File: src/rtl/fetch_unit.sv
// Fetch stage: owns the PC, addresses instruction memory and
// registers each returned word with its PC into a valid/ready slot.
module fetch_unit #(
  parameter logic [31:0] RESET_PC   = 32'h0000_0000,
  parameter logic [31:0] HALT_INSTR = 32'hFFFF_FFFF
) (
  input  logic        clk,
  input  logic        reset,
  output logic [31:0] imem_addr,
  input  logic [31:0] imem_data,
  input  logic        redirect_valid,
  input  logic [31:0] redirect_pc,
  output logic        out_valid,
  input  logic        out_ready,
  output logic [31:0] out_instr,
  output logic [31:0] out_pc,
  output logic        halted,
  output logic        misalign_err,
  output logic [31:0] fetch_count
);

  typedef enum logic [1:0] {
    BOOT = 2'd0,
    RUN  = 2'd1,
    HALT = 2'd2
  } state_e;

  state_e      state_q, state_d;
  logic [31:0] pc_q, pc_d;
  logic        vld_q, vld_d;
  logic [31:0] instr_q, instr_d;
  logic [31:0] opc_q, opc_d;
  logic        mis_q, mis_d;
  logic [31:0] cnt_q, cnt_d;

  logic        load;
  logic        accept;
  logic        is_halt;
  logic [31:0] redir_al;

  assign is_halt  = (imem_data == HALT_INSTR);
  assign accept   = vld_q && out_ready;
  assign redir_al = {redirect_pc[31:2], 2'b00};
  assign load     = (state_q == RUN)
                  && (!vld_q || out_ready)
                  && !redirect_valid;

  // State register.
  always_ff @(posedge clk or posedge reset) begin
    if (reset) begin
      state_q <= BOOT;
    end else begin
      state_q <= state_d;
    end
  end

  // Next state: redirect wins, BOOT lasts one cycle, halt word parks.
  always_comb begin
    state_d = state_q;
    priority case (1'b1)
      redirect_valid:     state_d = RUN;
      state_q == BOOT:    state_d = RUN;
      load && is_halt:    state_d = HALT;
      default:            state_d = state_q;
    endcase
  end

  // Outputs decoded from state and the slot registers.
  always_comb begin
    imem_addr    = pc_q;
    halted       = (state_q == HALT);
    out_valid    = vld_q;
    out_instr    = instr_q;
    out_pc       = opc_q;
    misalign_err = mis_q;
    fetch_count  = cnt_q;
  end

  // Datapath next values for PC, slot, error pulse and counter.
  always_comb begin
    pc_d    = pc_q;
    vld_d   = vld_q;
    instr_d = instr_q;
    opc_d   = opc_q;
    mis_d   = 1'b0;
    cnt_d   = accept ? cnt_q + 32'd1 : cnt_q;
    priority case (1'b1)
      redirect_valid: begin
        pc_d  = redir_al;
        vld_d = 1'b0;
        mis_d = |redirect_pc[1:0];
      end
      load: begin
        instr_d = imem_data;
        opc_d   = pc_q;
        vld_d   = 1'b1;
        pc_d    = is_halt ? pc_q : pc_q + 32'd4;
      end
      out_ready: begin
        vld_d = 1'b0;
      end
      default: begin
        vld_d = vld_q;
      end
    endcase
  end

  // Slot, PC and counter registers.
  always_ff @(posedge clk or posedge reset) begin
    if (reset) begin
      pc_q    <= RESET_PC;
      vld_q   <= 1'b0;
      instr_q <= 32'h0;
      opc_q   <= 32'h0;
      mis_q   <= 1'b0;
      cnt_q   <= 32'h0;
    end else begin
      pc_q    <= pc_d;
      vld_q   <= vld_d;
      instr_q <= instr_d;
      opc_q   <= opc_d;
      mis_q   <= mis_d;
      cnt_q   <= cnt_d;
    end
  end

endmodule
File: config.mk
export PLATFORM = asap7
export DESIGN_NAME = fetch_unit
export DESIGN_NICKNAME = d
export VERILOG_FILES = /design/src/rtl/fetch_unit.sv
export SDC_FILE = /design/constraint.sdc
export NUM_CORES = 1
export LEC_CHECK = 0
export ABC_CLOCK_PERIOD_IN_PS = 530
export BUFFER_PORTS_ARGS = -buffer_cell BUFx2_ASAP7_75t_R
export CAP_MARGIN = 20
export CORE_MARGIN = 2
export CORE_UTILIZATION = 42
export CORNER = BC
export CTS_BUF_LIST = BUFx4_ASAP7_75t_R
export DETAILED_ROUTE_END_ITERATION = 8
export PLACE_DENSITY = 0.67
export SLEW_MARGIN = 30
export SYNTH_ARGS = -nofsm -noshare
export SYNTH_HDL_FRONTEND = slang
export SYNTH_SLANG_ARGS = --single-unit
File: constraint.sdc
# times in ps, capacitances in fF
create_clock -name clk -period 530 [get_ports clk]
set_input_delay 106 -clock clk [delete_from_list [all_inputs] [get_ports clk]]
set_output_delay 106 -clock clk [all_outputs]
set_load 0.5 [all_outputs]
======== Word level (Yosys, flattened, before mapping) ========
Index checks and enable logic that the tools add are counted.
word-level totals
  bits in registers ....................... 132
  bits of input ports ..................... 68
  output and inout bits ................... 131
  word-level logic and storage cells ...... 38
cells by class
  add/sub/neg operators ................... 2
  eq/ne operators ......................... 4
  multiplexer cells ....................... 10
  bitwise logic cells ..................... 1
  reduce and logical (&&, ||, !) cells .... 14
operators with widths
  cell                     number
  $mux W32                 3
  $add A32 B1 Y32 const B  1
  $add A32 B3 Y32 const B  1
  $eq A32 B32 Y1 const B   1
  $mux W2                  3
  $reduce_bool A3 Y1       2
  $logic_and A1 B1 Y1      4
  $mux W1                  4
  $reduce_and A2 Y1        2
  $eq A2 B1 Y1 const B     1
  $eq A2 B2 Y1 const B     1
  $logic_not A1 Y1         2
  $logic_not A2 Y1         1
  $ne A2 B2 Y1 const B     1
  $reduce_bool A2 Y1       1
  $reduce_or A2 Y1         1
  $logic_or A1 B1 Y1       1
  $not A1 Y1               1

======== Depth between registers and ports, before layout ========
Gate-level depths: netlist of run 1.
  depth after elaboration ................. 8
  gate-level depth with buffers ........... 8
  depth with buffers taken out ............ 6

======== Worst setup path after synthesis of run 1 ========
OpenSTA, ideal clock, no wires.
  path kind ............................... input-to-reg
  from .................................... input port out_ready
  to ...................................... register cnt_q[23], in the netlist fetch_count[23]
  setup time .............................. 15.2 ps
  arrival time ............................ 300.3 ps
  required time ........................... 514.8 ps
  slack ................................... 214.6 ps
  stages .................................. 8
  cell sequence ........................... INVx1 OR5x1 OR5x1 BUFx6f OR5x1 BUFx3 OR5x1 XNOR2x1
between the ends
  longest elaborated chain between the ends .. 1
RTL lines
  what                  line  RTL
  start, declared       14    input logic out_ready,
  $logic_and A1 B1 Y1   42    assign accept = vld_q && out_ready;
  end signal, assigned  123   cnt_q <= cnt_d;
  end, declared         34    logic [31:0] cnt_q, cnt_d;
No other way between the ends.
A chain may end at the register's enable or synchronous reset.

======== Worst setup path after layout of run 1 ========
  from .................................... input port out_ready
  to ...................................... register opc_q[29], in the netlist out_pc[29]
between the ends
  longest elaborated chain between the ends .. 4
RTL lines
  what                                line  RTL
  $logic_or A1 B1 Y1                  45    && (!vld_q || out_ready)
  $logic_and A1 B1 Y1                 45
  $logic_and A1 B1 Y1                 46    && !redirect_valid;
  $reduce_and A2 Y1 (no source line)  n/a
  end signal, assigned                121   opc_q <= opc_d;
  end, declared                       32    logic [31:0] opc_q, opc_d;
No other way between the ends.

==> results of run 1 <==
==> synth_stat cells <==
cell type / instances
BUFx6f: 1
AO22x1: 3
AND4x1: 7
AOI21x1: 1
AO32x1: 5
OA22x2: 1
TIELOx1: 1
AND5x1: 4
NOR2x1: 12
OR4x1: 18
INVx1: 134
OR4x2: 2
AO222x2: 1
OR3x1: 26
DFFASRHQNx1: 128
OAI21x1: 10
AND2x2: 20
AO221x1: 1
BUFx2: 30
OR3x4: 5
OR5x1: 15
AO21x1: 27
AND3x1: 1
NOR3x1: 1
XNOR2x1: 5
AOI22x1: 1
OA222x2: 1
XNOR2x2: 38
OA21x2: 70
BUFx3: 1
OR2x2: 12
NAND2x1: 67
OA211x2: 1
TIEHIx1: 1
OR2x4: 2
==> sequential cells by signal (all words and copies together) (netlist names) <==
signal	count
imem_addr	30
out_instr	32
fetch_count	32
out_pc	30
out_valid	1
state_q	2
misalign_err	1
==> cells by family (layout without fill, tap and decap cells) <==
| logic type | after synthesis | after routing | synth area share [%] |
|---|---|---|---|
| buffers and inverters | 166 | 362 | 8.75 |
| AO/OA/AOI/OAI | 122 | 122 | 13.4 |
| XOR/XNOR | 43 | 43 | 7.36 |
| other | 2 | 132 | 0.0924 |
| flip-flops | 128 | 128 | 51.3 |
| AND/OR/NAND/NOR | 192 | 192 | 19.1 |
==> area by class of cell <==
type                            count  area (um2)
Fill cell                        1251         104
Sequential cell                   128        48.5
Multi-Input combinational cell    357        37.8
Timing Repair Buffer              196        14.4
Inverter                          134        5.89
Tie cell                          132        5.77
Tap cell                          110        3.21
Clock buffer                       18        1.84
Clock inverter                     14       0.977
==> cells in the final DEF (no fill, tap or decap), types with 3 or more instances in the layout <==
| cell | instances |
|---|---|
| AO22x1 | 3 |
| OR3x4 | 5 |
| TIELOx1 | 4 |
| AO21x1 | 27 |
| XNOR2x1 | 5 |
| INVx1 | 133 |
| AND4x1 | 7 |
| OR4x1 | 18 |
| OA21x2 | 70 |
| BUFx2 | 194 |
| XNOR2x2 | 38 |
| AND5x1 | 4 |
| INVx2 | 7 |
| AND2x2 | 20 |
| NOR2x1 | 12 |
| INVx3 | 5 |
| NAND2x1 | 67 |
| OAI21x1 | 10 |
| OR2x4 | 3 |
| OR2x2 | 11 |
| DFFASRHQNx1 | 128 |
| OR5x1 | 15 |
| TIEHIx1 | 128 |
| AO32x1 | 5 |
| BUFx4 | 18 |
| OR3x1 | 26 |
==> path summary, 6_finish.rpt <==
kind | to | depth (start not counted)
max in group asynchronous | out_pc[24] | 3
setup / recovery | out_pc[29] | 7
min in group asynchronous | fetch_count[21] | 2
hold / removal | fetch_count[31] | 2
setup reg to reg | out_pc[29] | 6
hold reg to reg | fetch_count[31] | 2
==> tightest hold or removal path: stages (launching register included) <==
cell	delay [ps]
DFFASRHQNx1	39
INVx1	9
XNOR2x1	7
==> through the flow <==
stage	total power, uW	util [%]	hold WS [ps]	setup WS (ps)
4_1_cts	895	53.3	42.5	201
3_3_place_gp	662	52.1	41.7	147
3_5_place_dp	663	52.1	42.2	146
5_1_grt	920	53.3	45.2	184
6_report	886	53.3	42.1	188
2_1_floorplan	578	-	40.9	186
==> layer usage <==
layer	vias up	track usage (%)	routed length, um
M1	2578	-	-
M2	3713	17.3	886
M3	444	13.3	984
M4	119	3.23	270
M5	0	3.24	136
M6	0	0	0
M7	-	0	0
==> power breakdown <==
group / internal, uW / switching, uW / leakage (uW)
Sequential: 370 / 45.7 / 0.0153
Combinational: 134 / 103 / 0.0396
Clock: 92.0 / 142 / 0.00201
Total: 596 / 290 / 0.0570
==> PnR_summary.wiki, run 1 <==
{| class="wikitable"
! Metric !! Value
|-
| WP data required || 568 ps
|-
| Result of the run || completed
|-
| Fraction of layout cells with a size suffix above 1 || between 30% and 40%
|-
| Post-synthesis cell type with the largest combined area || DFFASRHQNx1
|-
| Portion of the clock cycle consumed by the worst path in the final layout || between 60% and 70%
|-
| Input/output buffers || 194
|-
| Launch point of the worst path || out_ready
|-
| Register clock-pin slew on the reported worst setup and hold paths || 17 ps
|-
| Number of CTS-inserted buffers || 17
|-
| Total count of max-transition violations in the final report || 0
|-
| Vertical die dimension || approximately 19 um
|-
| Power density cells || around 7500 nW/um2
|-
| Number of non-filler instances in the completed layout || between 1k and 1.5k
|-
| Maximum buffer depth of the clock tree || 2
|-
| Combined area of all synthesized cells || ~95 um2
|-
| Number of global-route vias before repair || a little over 6k
|-
| Via Count || roughly 6.9k
|-
| # DRC || 0
|-
| Overall die width || about 19 um
|-
| Post-layout minimum cycle time || 342 ps
|-
| Biggest area contributors in the synthesized netlist || DFFASRHQNx1 (51%), OA21x2 (7.5%), XNOR2x2 (6.4%)
|-
| Hold WC Path Type || reg2reg
|-
| I/O pins || between 150 and 200
|-
| Max Fclk || between 2000 and 3000 MHz
|-
| Synthesized flop and latch total || around 130
|-
| Number of vias per cell after detailed routing || 6.29
|-
| Number of maximum-capacitance violations || 0
|-
| Sequential area share after synthesis || 51.3%
|-
| Yosys top cell area share || about 51%
|-
| Worst hold path startpoint || fetch_count[31]
|-
| H-tree level count || 4
|-
| Post-detailed-routing wire length || ~2300 um
|-
| Total core area || about 220 um2
|-
| Total buffers and inverters traversed by the critical path || 2
|-
| Later-pin clock latency in the skew report || 58 ps
|-
| Total Die Area || about 360 um2
|-
| Overall overflow remaining after global route || 0
|-
| Sequence of cells on the critical path || BUFx2 > NOR2x1 > OR3x1 > OR2x4 > BUFx6f > NAND2x1 > OA21x2
|-
| Yosys cell types || 35
|-
| Cells after Synth || about 650
|-
| DPL Wire Length || between 1500 and 2000 um
|-
| Final setup violation count || 0
|-
| TritonCTS sink count || 128
|-
| Cell count after placement || about 1.1k
|-
| Worst Tran Pin Value || between 150 and 200 ps
|-
| Total negative slack for setup checks || 0 ps
|-
| Leakage power of the design || approximately 0.057 uW
|-
| Avg Cell Area, Syn || between 0.1 and 0.15 um2
|-
| Clock tree from TritonCTS || built
|-
| Register-to-register setup slack || ~200 ps
|-
| ANT cells || 0
|-
| Crit path max fanout || 76
|-
| Cts-stage hold buffer count || 0
|-
| Setup crit start kind || input port
|-
| Slowest cell delay on critical path || about 72 ps
|-
| Yosys warns || 1
|-
| First-pass iteration count of the detailed router || 4
|-
| # resized after CTS || 0
|-
| Area Overhead vs Synth || 25.1%
|-
| Launch instance of the worst register-to-register path || out_valid
|-
| Standard cell area after detailed placement || approximately 120 um2
|-
| Post-CTS Setup Bufs || 0
|-
| Arrival time reported for the critical path endpoint || approximately 380 ps
|-
| Final Hold Vio Count || 0
|-
| Worst setup skew after layout || 6.68 ps
|-
| Routed wire length per instance || 2.09 um
|-
| RSZ-0062 raised after global routing || false
|-
| Final instance area || 118 um2
|-
| Total routing resource utilization after global routing || about 7.5%
|-
| Starting density of the core || a little over two fifths
|-
| Path type of the worst setup path || in2reg
|-
| CTS Root Cell || BUFx4
|-
| CP Capture Type || flop
|-
| Gp weighted congestion || roughly 0.55
|-
| Slowest CP cell || OR2x4
|-
| Initial drt markers || between 100 and 150
|-
| First-pass GRT wire length || 3460 um
|-
| Worst supply voltage drop on vdd || ~2.1 mV
|-
| Number of cell rows || 55
|-
| Final Net Count || 1034
|-
| Antenna Violating Nets Remaining || 0
|-
| Relative slew margins || a little under half
|-
| CP delay by family, top || simple AND/OR/NAND/NOR gates
|-
| Pin count of the biggest net entering global routing || 77
|}
Power figures use the tool's default switching activity.
==> run 2, diff against run 1 <==
--- a/config.mk
+++ b/config.mk
@@ -5,7 +5,7 @@
 export SDC_FILE = /design/constraint.sdc
 export NUM_CORES = 1
 export LEC_CHECK = 0
-export ABC_CLOCK_PERIOD_IN_PS = 530
+export ABC_CLOCK_PERIOD_IN_PS = 310
 export BUFFER_PORTS_ARGS = -buffer_cell BUFx2_ASAP7_75t_R
 export CAP_MARGIN = 20
 export CORE_MARGIN = 2
@@ -13,7 +13,7 @@
 export CORNER = BC
 export CTS_BUF_LIST = BUFx4_ASAP7_75t_R
 export DETAILED_ROUTE_END_ITERATION = 8
-export PLACE_DENSITY = 0.67
+export PLACE_DENSITY = 0.69
 export SLEW_MARGIN = 30
 export SYNTH_ARGS = -nofsm -noshare
 export SYNTH_HDL_FRONTEND = slang
==> constraint.sdc (replaced) <==
# times in ps, capacitances in fF
create_clock -name clk -period 310 [get_ports clk]
set_input_delay 62 -clock clk [delete_from_list [all_inputs] [get_ports clk]]
set_output_delay 62 -clock clk [all_outputs]
set_load 0.5 [all_outputs]
==> PnR_summary.wiki, run 2 (same netlist as run 1, synthesis figures left out) <==
{| class="wikitable"
! Metric !! Value
|-
| Leading cell type in the layout, fill and taps excluded || BUFx2
|-
| Slowest CP cell || OR5x1
|-
| Reg-to-Reg End || fetch_count[23]
|-
| Number of maximum-capacitance violations || 0
|-
| Post-placement setup slack || between 15 and 20 ps
|-
| Post-layout minimum cycle time || between 200 and 300 ps
|-
| Routed wire length per instance || 2.09 um
|-
| ANT cells || 0
|-
| Result of the run || completed
|-
| # DRC || 0
|-
| Antenna Violating Nets Remaining || 0
|-
| Later-pin clock latency in the skew report || around 57 ps
|-
| Hold path endpoint || imem_addr[22]
|-
| Register clock-pin slew on the reported worst setup and hold paths || 18 ps
|-
| Starting density of the core || roughly 43%
|-
| Number of cell rows || 55
|-
| Area Overhead vs Synth || 26.6%
|-
| Depth of the worst register-to-register path || 6
|-
| WP data required || around 350 ps
|-
| TritonCTS sink count || approximately 130
|-
| Max Fclk || between 3000 and 4000 MHz
|-
| Worst setup skew after layout || ~4.6 ps
|-
| Number of non-filler instances in the completed layout || approximately 1.1k
|-
| Via Count || 6957
|-
| Portion of the clock cycle consumed by the worst path in the final layout || between 80 and 90%
|-
| Slowest cell delay on critical path || ~52 ps
|-
| Overall overflow remaining after global route || 0
|-
| Final instance area || 120 um2
|-
| CP delay by family, top || simple AND/OR/NAND/NOR gates
|-
| Highest-count cells in the layout ignoring fill and taps || BUFx2 (194), INVx1 (133), DFFASRHQNx1 (128), TIEHIx1 (128), OA21x2 (70)
|-
| Worst Tran Pin Value || between 100 and 150 ps
|-
| First-pass iteration count of the detailed router || 4
|-
| Cell mode on critical path || OR5x1
|-
| Worst supply voltage drop on vdd || just over 3 mV
|-
| Clock tree from TritonCTS || built
|-
| Total routing resource utilization after global routing || under 10%
|-
| Number of vias per cell after detailed routing || between 6 and 7
|-
| Pin count of the biggest net entering global routing || 56
|-
| DPL Wire Length || between 1500 and 2000 um
|-
| Relative slew margins || 57.8%
|-
| Final setup violation count || 0
|-
| Launch point of the worst path || out_valid
|-
| Sequence of cells on the critical path || OR2x2 > OR5x1 > OR5x1 > OR5x1 > OR5x1 > XNOR2x1
|-
| Cell count after placement || 1069
|-
| Maximum buffer depth of the clock tree || 2
|-
| Standard cell area after detailed placement || roughly 120 um2
|-
| Input/output buffers || roughly 190
|-
| CP Capture Type || flop
|-
| Crit path max fanout || 7
|-
| RSZ-0062 raised after global routing || false
|-
| Overall die width || 19.0 um
|-
| Total count of max-transition violations in the final report || 0
|-
| Number of global-route vias before repair || 6182
|-
| Hold WC Path Type || in2reg
|-
| I/O pins || between 150 and 200
|-
| Final Net Count || ~1.0k
|-
| CTS Root Cell || BUFx4
|-
| Launch instance of the worst register-to-register path || out_valid
|-
| Arrival time reported for the critical path endpoint || about 320 ps
|-
| Gp weighted congestion || about 0.55
|-
| Final Hold Vio Count || 0
|-
| Fraction of layout cells with a size suffix above 1 || 39.8%
|-
| Depth of the worst hold-timing path || 2
|-
| Initial drt markers || ~140
|-
| H-tree level count || 4
|-
| Register-to-register setup slack || 34 ps
|-
| Worst hold path startpoint || redirect_pc[22]
|-
| Vertical die dimension || about 19 um
|-
| First-pass GRT wire length || roughly 3500 um
|-
| Leakage power of the design || ~0.058 uW
|-
| Setup crit start kind || flop
|-
| Number of CTS-inserted buffers || 17
|-
| Power density cells || ~13000 nW/um2
|-
| Total Die Area || ~360 um2
|-
| Total negative slack for setup checks || 0 ps
|-
| Post-detailed-routing wire length || ~2300 um
|-
| Post-CTS Setup Bufs || 0
|-
| Tot Pwr || ~1500 uW
|-
| Total buffers and inverters traversed by the critical path || 0
|-
| Path type of the worst setup path || reg2reg
|-
| Cts-stage hold buffer count || 0
|-
| Total core area || between 200 and 250 um2
|-
| # resized after CTS || 0
|-
| Worst setup slack after layout || ~34 ps
|-
| Filler cell count || about 1.3k
|}
-- run 2: final cells by class --
| class | instances | area (um2) | share of cell area (%) |
|---|---|---|---|
| timing repair buffer | 208 | 15.5 | 13.0 |
| clock buffer | 17 | 1.74 | 1.45 |
| tie | 132 | 5.77 | 4.82 |
| sequential | 128 | 48.5 | 40.5 |
| clock inverter | 15 | 1.39 | 1.16 |
| tap | 110 | 3.21 | 2.68 |
| multi-input combinational | 357 | 37.8 | 31.5 |
| inverter | 134 | 5.89 | 4.91 |
-- run 2: stage by stage --
step | utilization, % | hold WS (ps)
floorplan | - | 40.9
global placement | 52.6 | 41.8
detailed placement | 52.6 | 41.9
CTS | 54.0 | 16.1
global route | 54.0 | 14.2
finish | 54.0 | 17.8
-- run 2: layer usage --
layer  vias up  wire length, um  GRT usage, %  share of wire (%)
M1        2603                -             -                  -
M2        3776              872          17.2                 38
M3         457             1040          14.1                 45
M4         121              266          3.74                 12
M5           0              122          2.67                5.3
M6           0                0             0                  0
M7           -                0             0                  0
-- run 2: worst reg2reg max path, stage delays in order (launching register included) --
cell	delay (ps)
DFFASRHQNx1	52
OR2x2	22
OR5x1	41
OR5x1	43
OR5x1	53
OR5x1	42
XNOR2x1	10
-- run 2: report_power, final --
group	switching (uW)	internal, uW	leakage, uW
registers	77.5	632	0.0153
logic	180	232	0.0407
clock network	256	156	0.00212
-- run 2: how the worst max path moves through the flow --
stage	end	slack, ps	depth (start not counted)
after floorplan	fetch_count[0]	10	1
after global routing	fetch_count[23]	26	6
after CTS	fetch_count[23]	34	6
after global placement	fetch_count[23]	22	7
after detailed placement	imem_addr[11]	19	7
final	fetch_count[23]	34	6
==> run 3, diff against run 2 <==
--- a/config.mk
+++ b/config.mk
@@ -8,10 +8,10 @@
 export ABC_CLOCK_PERIOD_IN_PS = 310
 export BUFFER_PORTS_ARGS = -buffer_cell BUFx2_ASAP7_75t_R
 export CAP_MARGIN = 20
+export CORE_ASPECT_RATIO = 1.25
 export CORE_MARGIN = 2
 export CORE_UTILIZATION = 42
 export CORNER = BC
-export CTS_BUF_LIST = BUFx4_ASAP7_75t_R
 export DETAILED_ROUTE_END_ITERATION = 8
 export PLACE_DENSITY = 0.69
 export SLEW_MARGIN = 30
==> PnR_summary.wiki, run 3 (same netlist as run 1, synthesis figures left out) <==
{| class="wikitable"
! Metric !! Value
|-
| Result of the run || completed
|-
| Number of global-route vias before repair || around 6.3k
|-
| Final Net Count || between 1k and 1.5k
|-
| Worst supply voltage drop on vdd || 4.97 mV
|-
| Number of maximum-capacitance violations || 0
|-
| H-tree level count || 4
|-
| NetSw || slightly above 500 uW
|-
| Overall overflow remaining after global route || 0
|-
| Clock tree from TritonCTS || built
|-
| Launch point of the worst path || out_valid
|-
| Relative slew margins || a little under three fifths
|-
| Final instance area || around 120 um2
|-
| Hold WC Path Type || in2reg
|-
| Worst setup slack after layout || between 30 and 40 ps
|-
| # DRC || 0
|-
| Number of cell rows || 61
|-
| WP data required || 355 ps
|-
| Post-CTS Setup Bufs || 0
|-
| Later-pin clock latency in the skew report || a little over 60 ps
|-
| Fraction of layout cells with a size suffix above 1 || between 30 and 40%
|-
| Crit path max fanout || 7
|-
| Worst setup skew after layout || 4.07 ps
|-
| CP Capture Type || flop
|-
| Via Count || ~7.0k
|-
| First-pass iteration count of the detailed router || 4
|-
| Share of power burned in combinational logic || between 20% and 30%
|-
| Launch instance of the worst register-to-register path || out_valid
|-
| Final core occ || between 50 and 60%
|-
| Clock network power share || between 30% and 40%
|-
| Power density cells || 15200 nW/um2
|-
| Pin count of the biggest net entering global routing || 49
|-
| Setup crit start kind || flop
|-
| Maximum buffer depth of the clock tree || 2
|-
| Worst hold path startpoint || redirect_pc[22]
|-
| I/O pins || a little under 200
|-
| Total count of max-transition violations in the final report || 0
|-
| Internal power || 1360 uW
|-
| Overall die width || ~17 um
|-
| Max Fclk || 3630 MHz
|-
| Total core area || 220 um2
|-
| Leading cell type in the layout, fill and taps excluded || BUFx2
|-
| Total Die Area || between 300 and 400 um2
|-
| RSZ-0062 raised after global routing || false
|-
| Total negative slack for setup checks || 0 ps
|-
| Input/output buffers || slightly below 200
|-
| Routed wire length per instance || 2.08 um
|-
| DPL Wire Length || ~1800 um
|-
| Standard cell area after detailed placement || 117 um2
|-
| Antenna Violating Nets Remaining || 0
|-
| Leakage power of the design || 0.0613 uW
|-
| Register clock-pin slew on the reported worst setup and hold paths || ~11 ps
|-
| Post-layout minimum cycle time || between 200 and 300 ps
|-
| Proportion of power drawn by flip-flops and latches || 38.4%
|-
| Number of vias per cell after detailed routing || between 6 and 7
|-
| ANT cells || 0
|-
| Final setup violation count || 0
|-
| # resized after CTS || 0
|-
| Gp weighted congestion || between 0.5 and 0.6
|-
| Vertical die dimension || 20.8 um
|-
| Initial drt markers || around 110
|-
| First-pass GRT wire length || between 3000 and 4000 um
|-
| Cts-stage hold buffer count || 0
|-
| TritonCTS sink count || ~130
|-
| Number of CTS-inserted buffers || 17
|-
| Total routing resource utilization after global routing || under 10%
|-
| Final Hold Vio Count || 0
|-
| Switching Share || between 20% and 30%
|-
| CTS Root Cell || BUFx4
|-
| Highest-count cells in the layout ignoring fill and taps || BUFx2 (199), INVx1 (133), DFFASRHQNx1 (128), TIEHIx1 (128), OA21x2 (70)
|-
| Path type of the worst setup path || reg2reg
|-
| Portion of the clock cycle consumed by the worst path in the final layout || 88.9%
|-
| Post-placement setup slack || ~18 ps
|-
| Area Overhead vs Synth || 29.6%
|-
| Worst Tran Pin Value || roughly 140 ps
|-
| Starting density of the core || between 40 and 50%
|-
| Arrival time reported for the critical path endpoint || about 320 ps
|-
| Post-detailed-routing wire length || between 2000 and 2500 um
|}
## run 3: cell count changes in the layout (fill, tap and decap cells not counted), sizes merged
cell and change:
BUF +12, INV -13, CKINVDC -1
## run 3: power by group through the flow
stage                     Clock [uW]  Combinational, uW  Sequential (uW)
final                            737                411              714
after floorplan                    0                268              720
after global placement             0                414              723
after detailed placement           0                415              724
after CTS                        746                417              714
after global routing             768                437              721
## run 3: worst max-delay path: stages (launching register included)
cell and delay [ps]:
DFFASRHQNx1 50, OR2x2 22, OR5x1 41, OR5x1 41, OR5x1 52, OR5x1 41
XNOR2x1 11
## run 3: final cells by class
class                      count  area [um2]
fill                        1244        97.0
sequential                   128        48.5
multi-input combinational    357        37.8
timing repair buffer         207        15.5
inverter                     134        5.89
tie                          132        5.77
clock buffer                  30        5.54
tap                          122        3.56
clock inverter                 1      0.0729
## run 3: final timing paths
path / end / cells past startpoint / slack (ps)
setup reg to reg: fetch_count[23] / 6 / 34
setup / recovery: fetch_count[23] / 6 / 34
min in group asynchronous: fetch_count[7] / 2 / 14
hold / removal: imem_addr[22] / 2 / 13
max in group asynchronous: out_pc[28] / 3 / 198
hold reg to reg: fetch_count[31] / 2 / 42
## run 3: per-layer routing
metal  GRT usage (%)  part of all wire, %  wire length [um]  vias to the layer above
M2              16.2                   35               816                     3813
M3              14.7                   47              1080                      457
M6                 0                    0                 0                        0
M5              3.59                  6.7               154                        0
M4              3.72                   11               260                      127
M1                 -                    -                 -                     2601
M7                 0                    0                 0                        -
## run 3: metrics by stage
step | total power [uW] | hold WS, ps | instances
floorplan | 988 | 40.9 | 783
global placement | 1140 | 41.9 | 1080
detailed placement | 1140 | 42.8 | 1080
CTS | 1880 | 10.3 | 1111
global route | 1930 | 9.64 | 1111
finish | 1860 | 12.7 | 1111
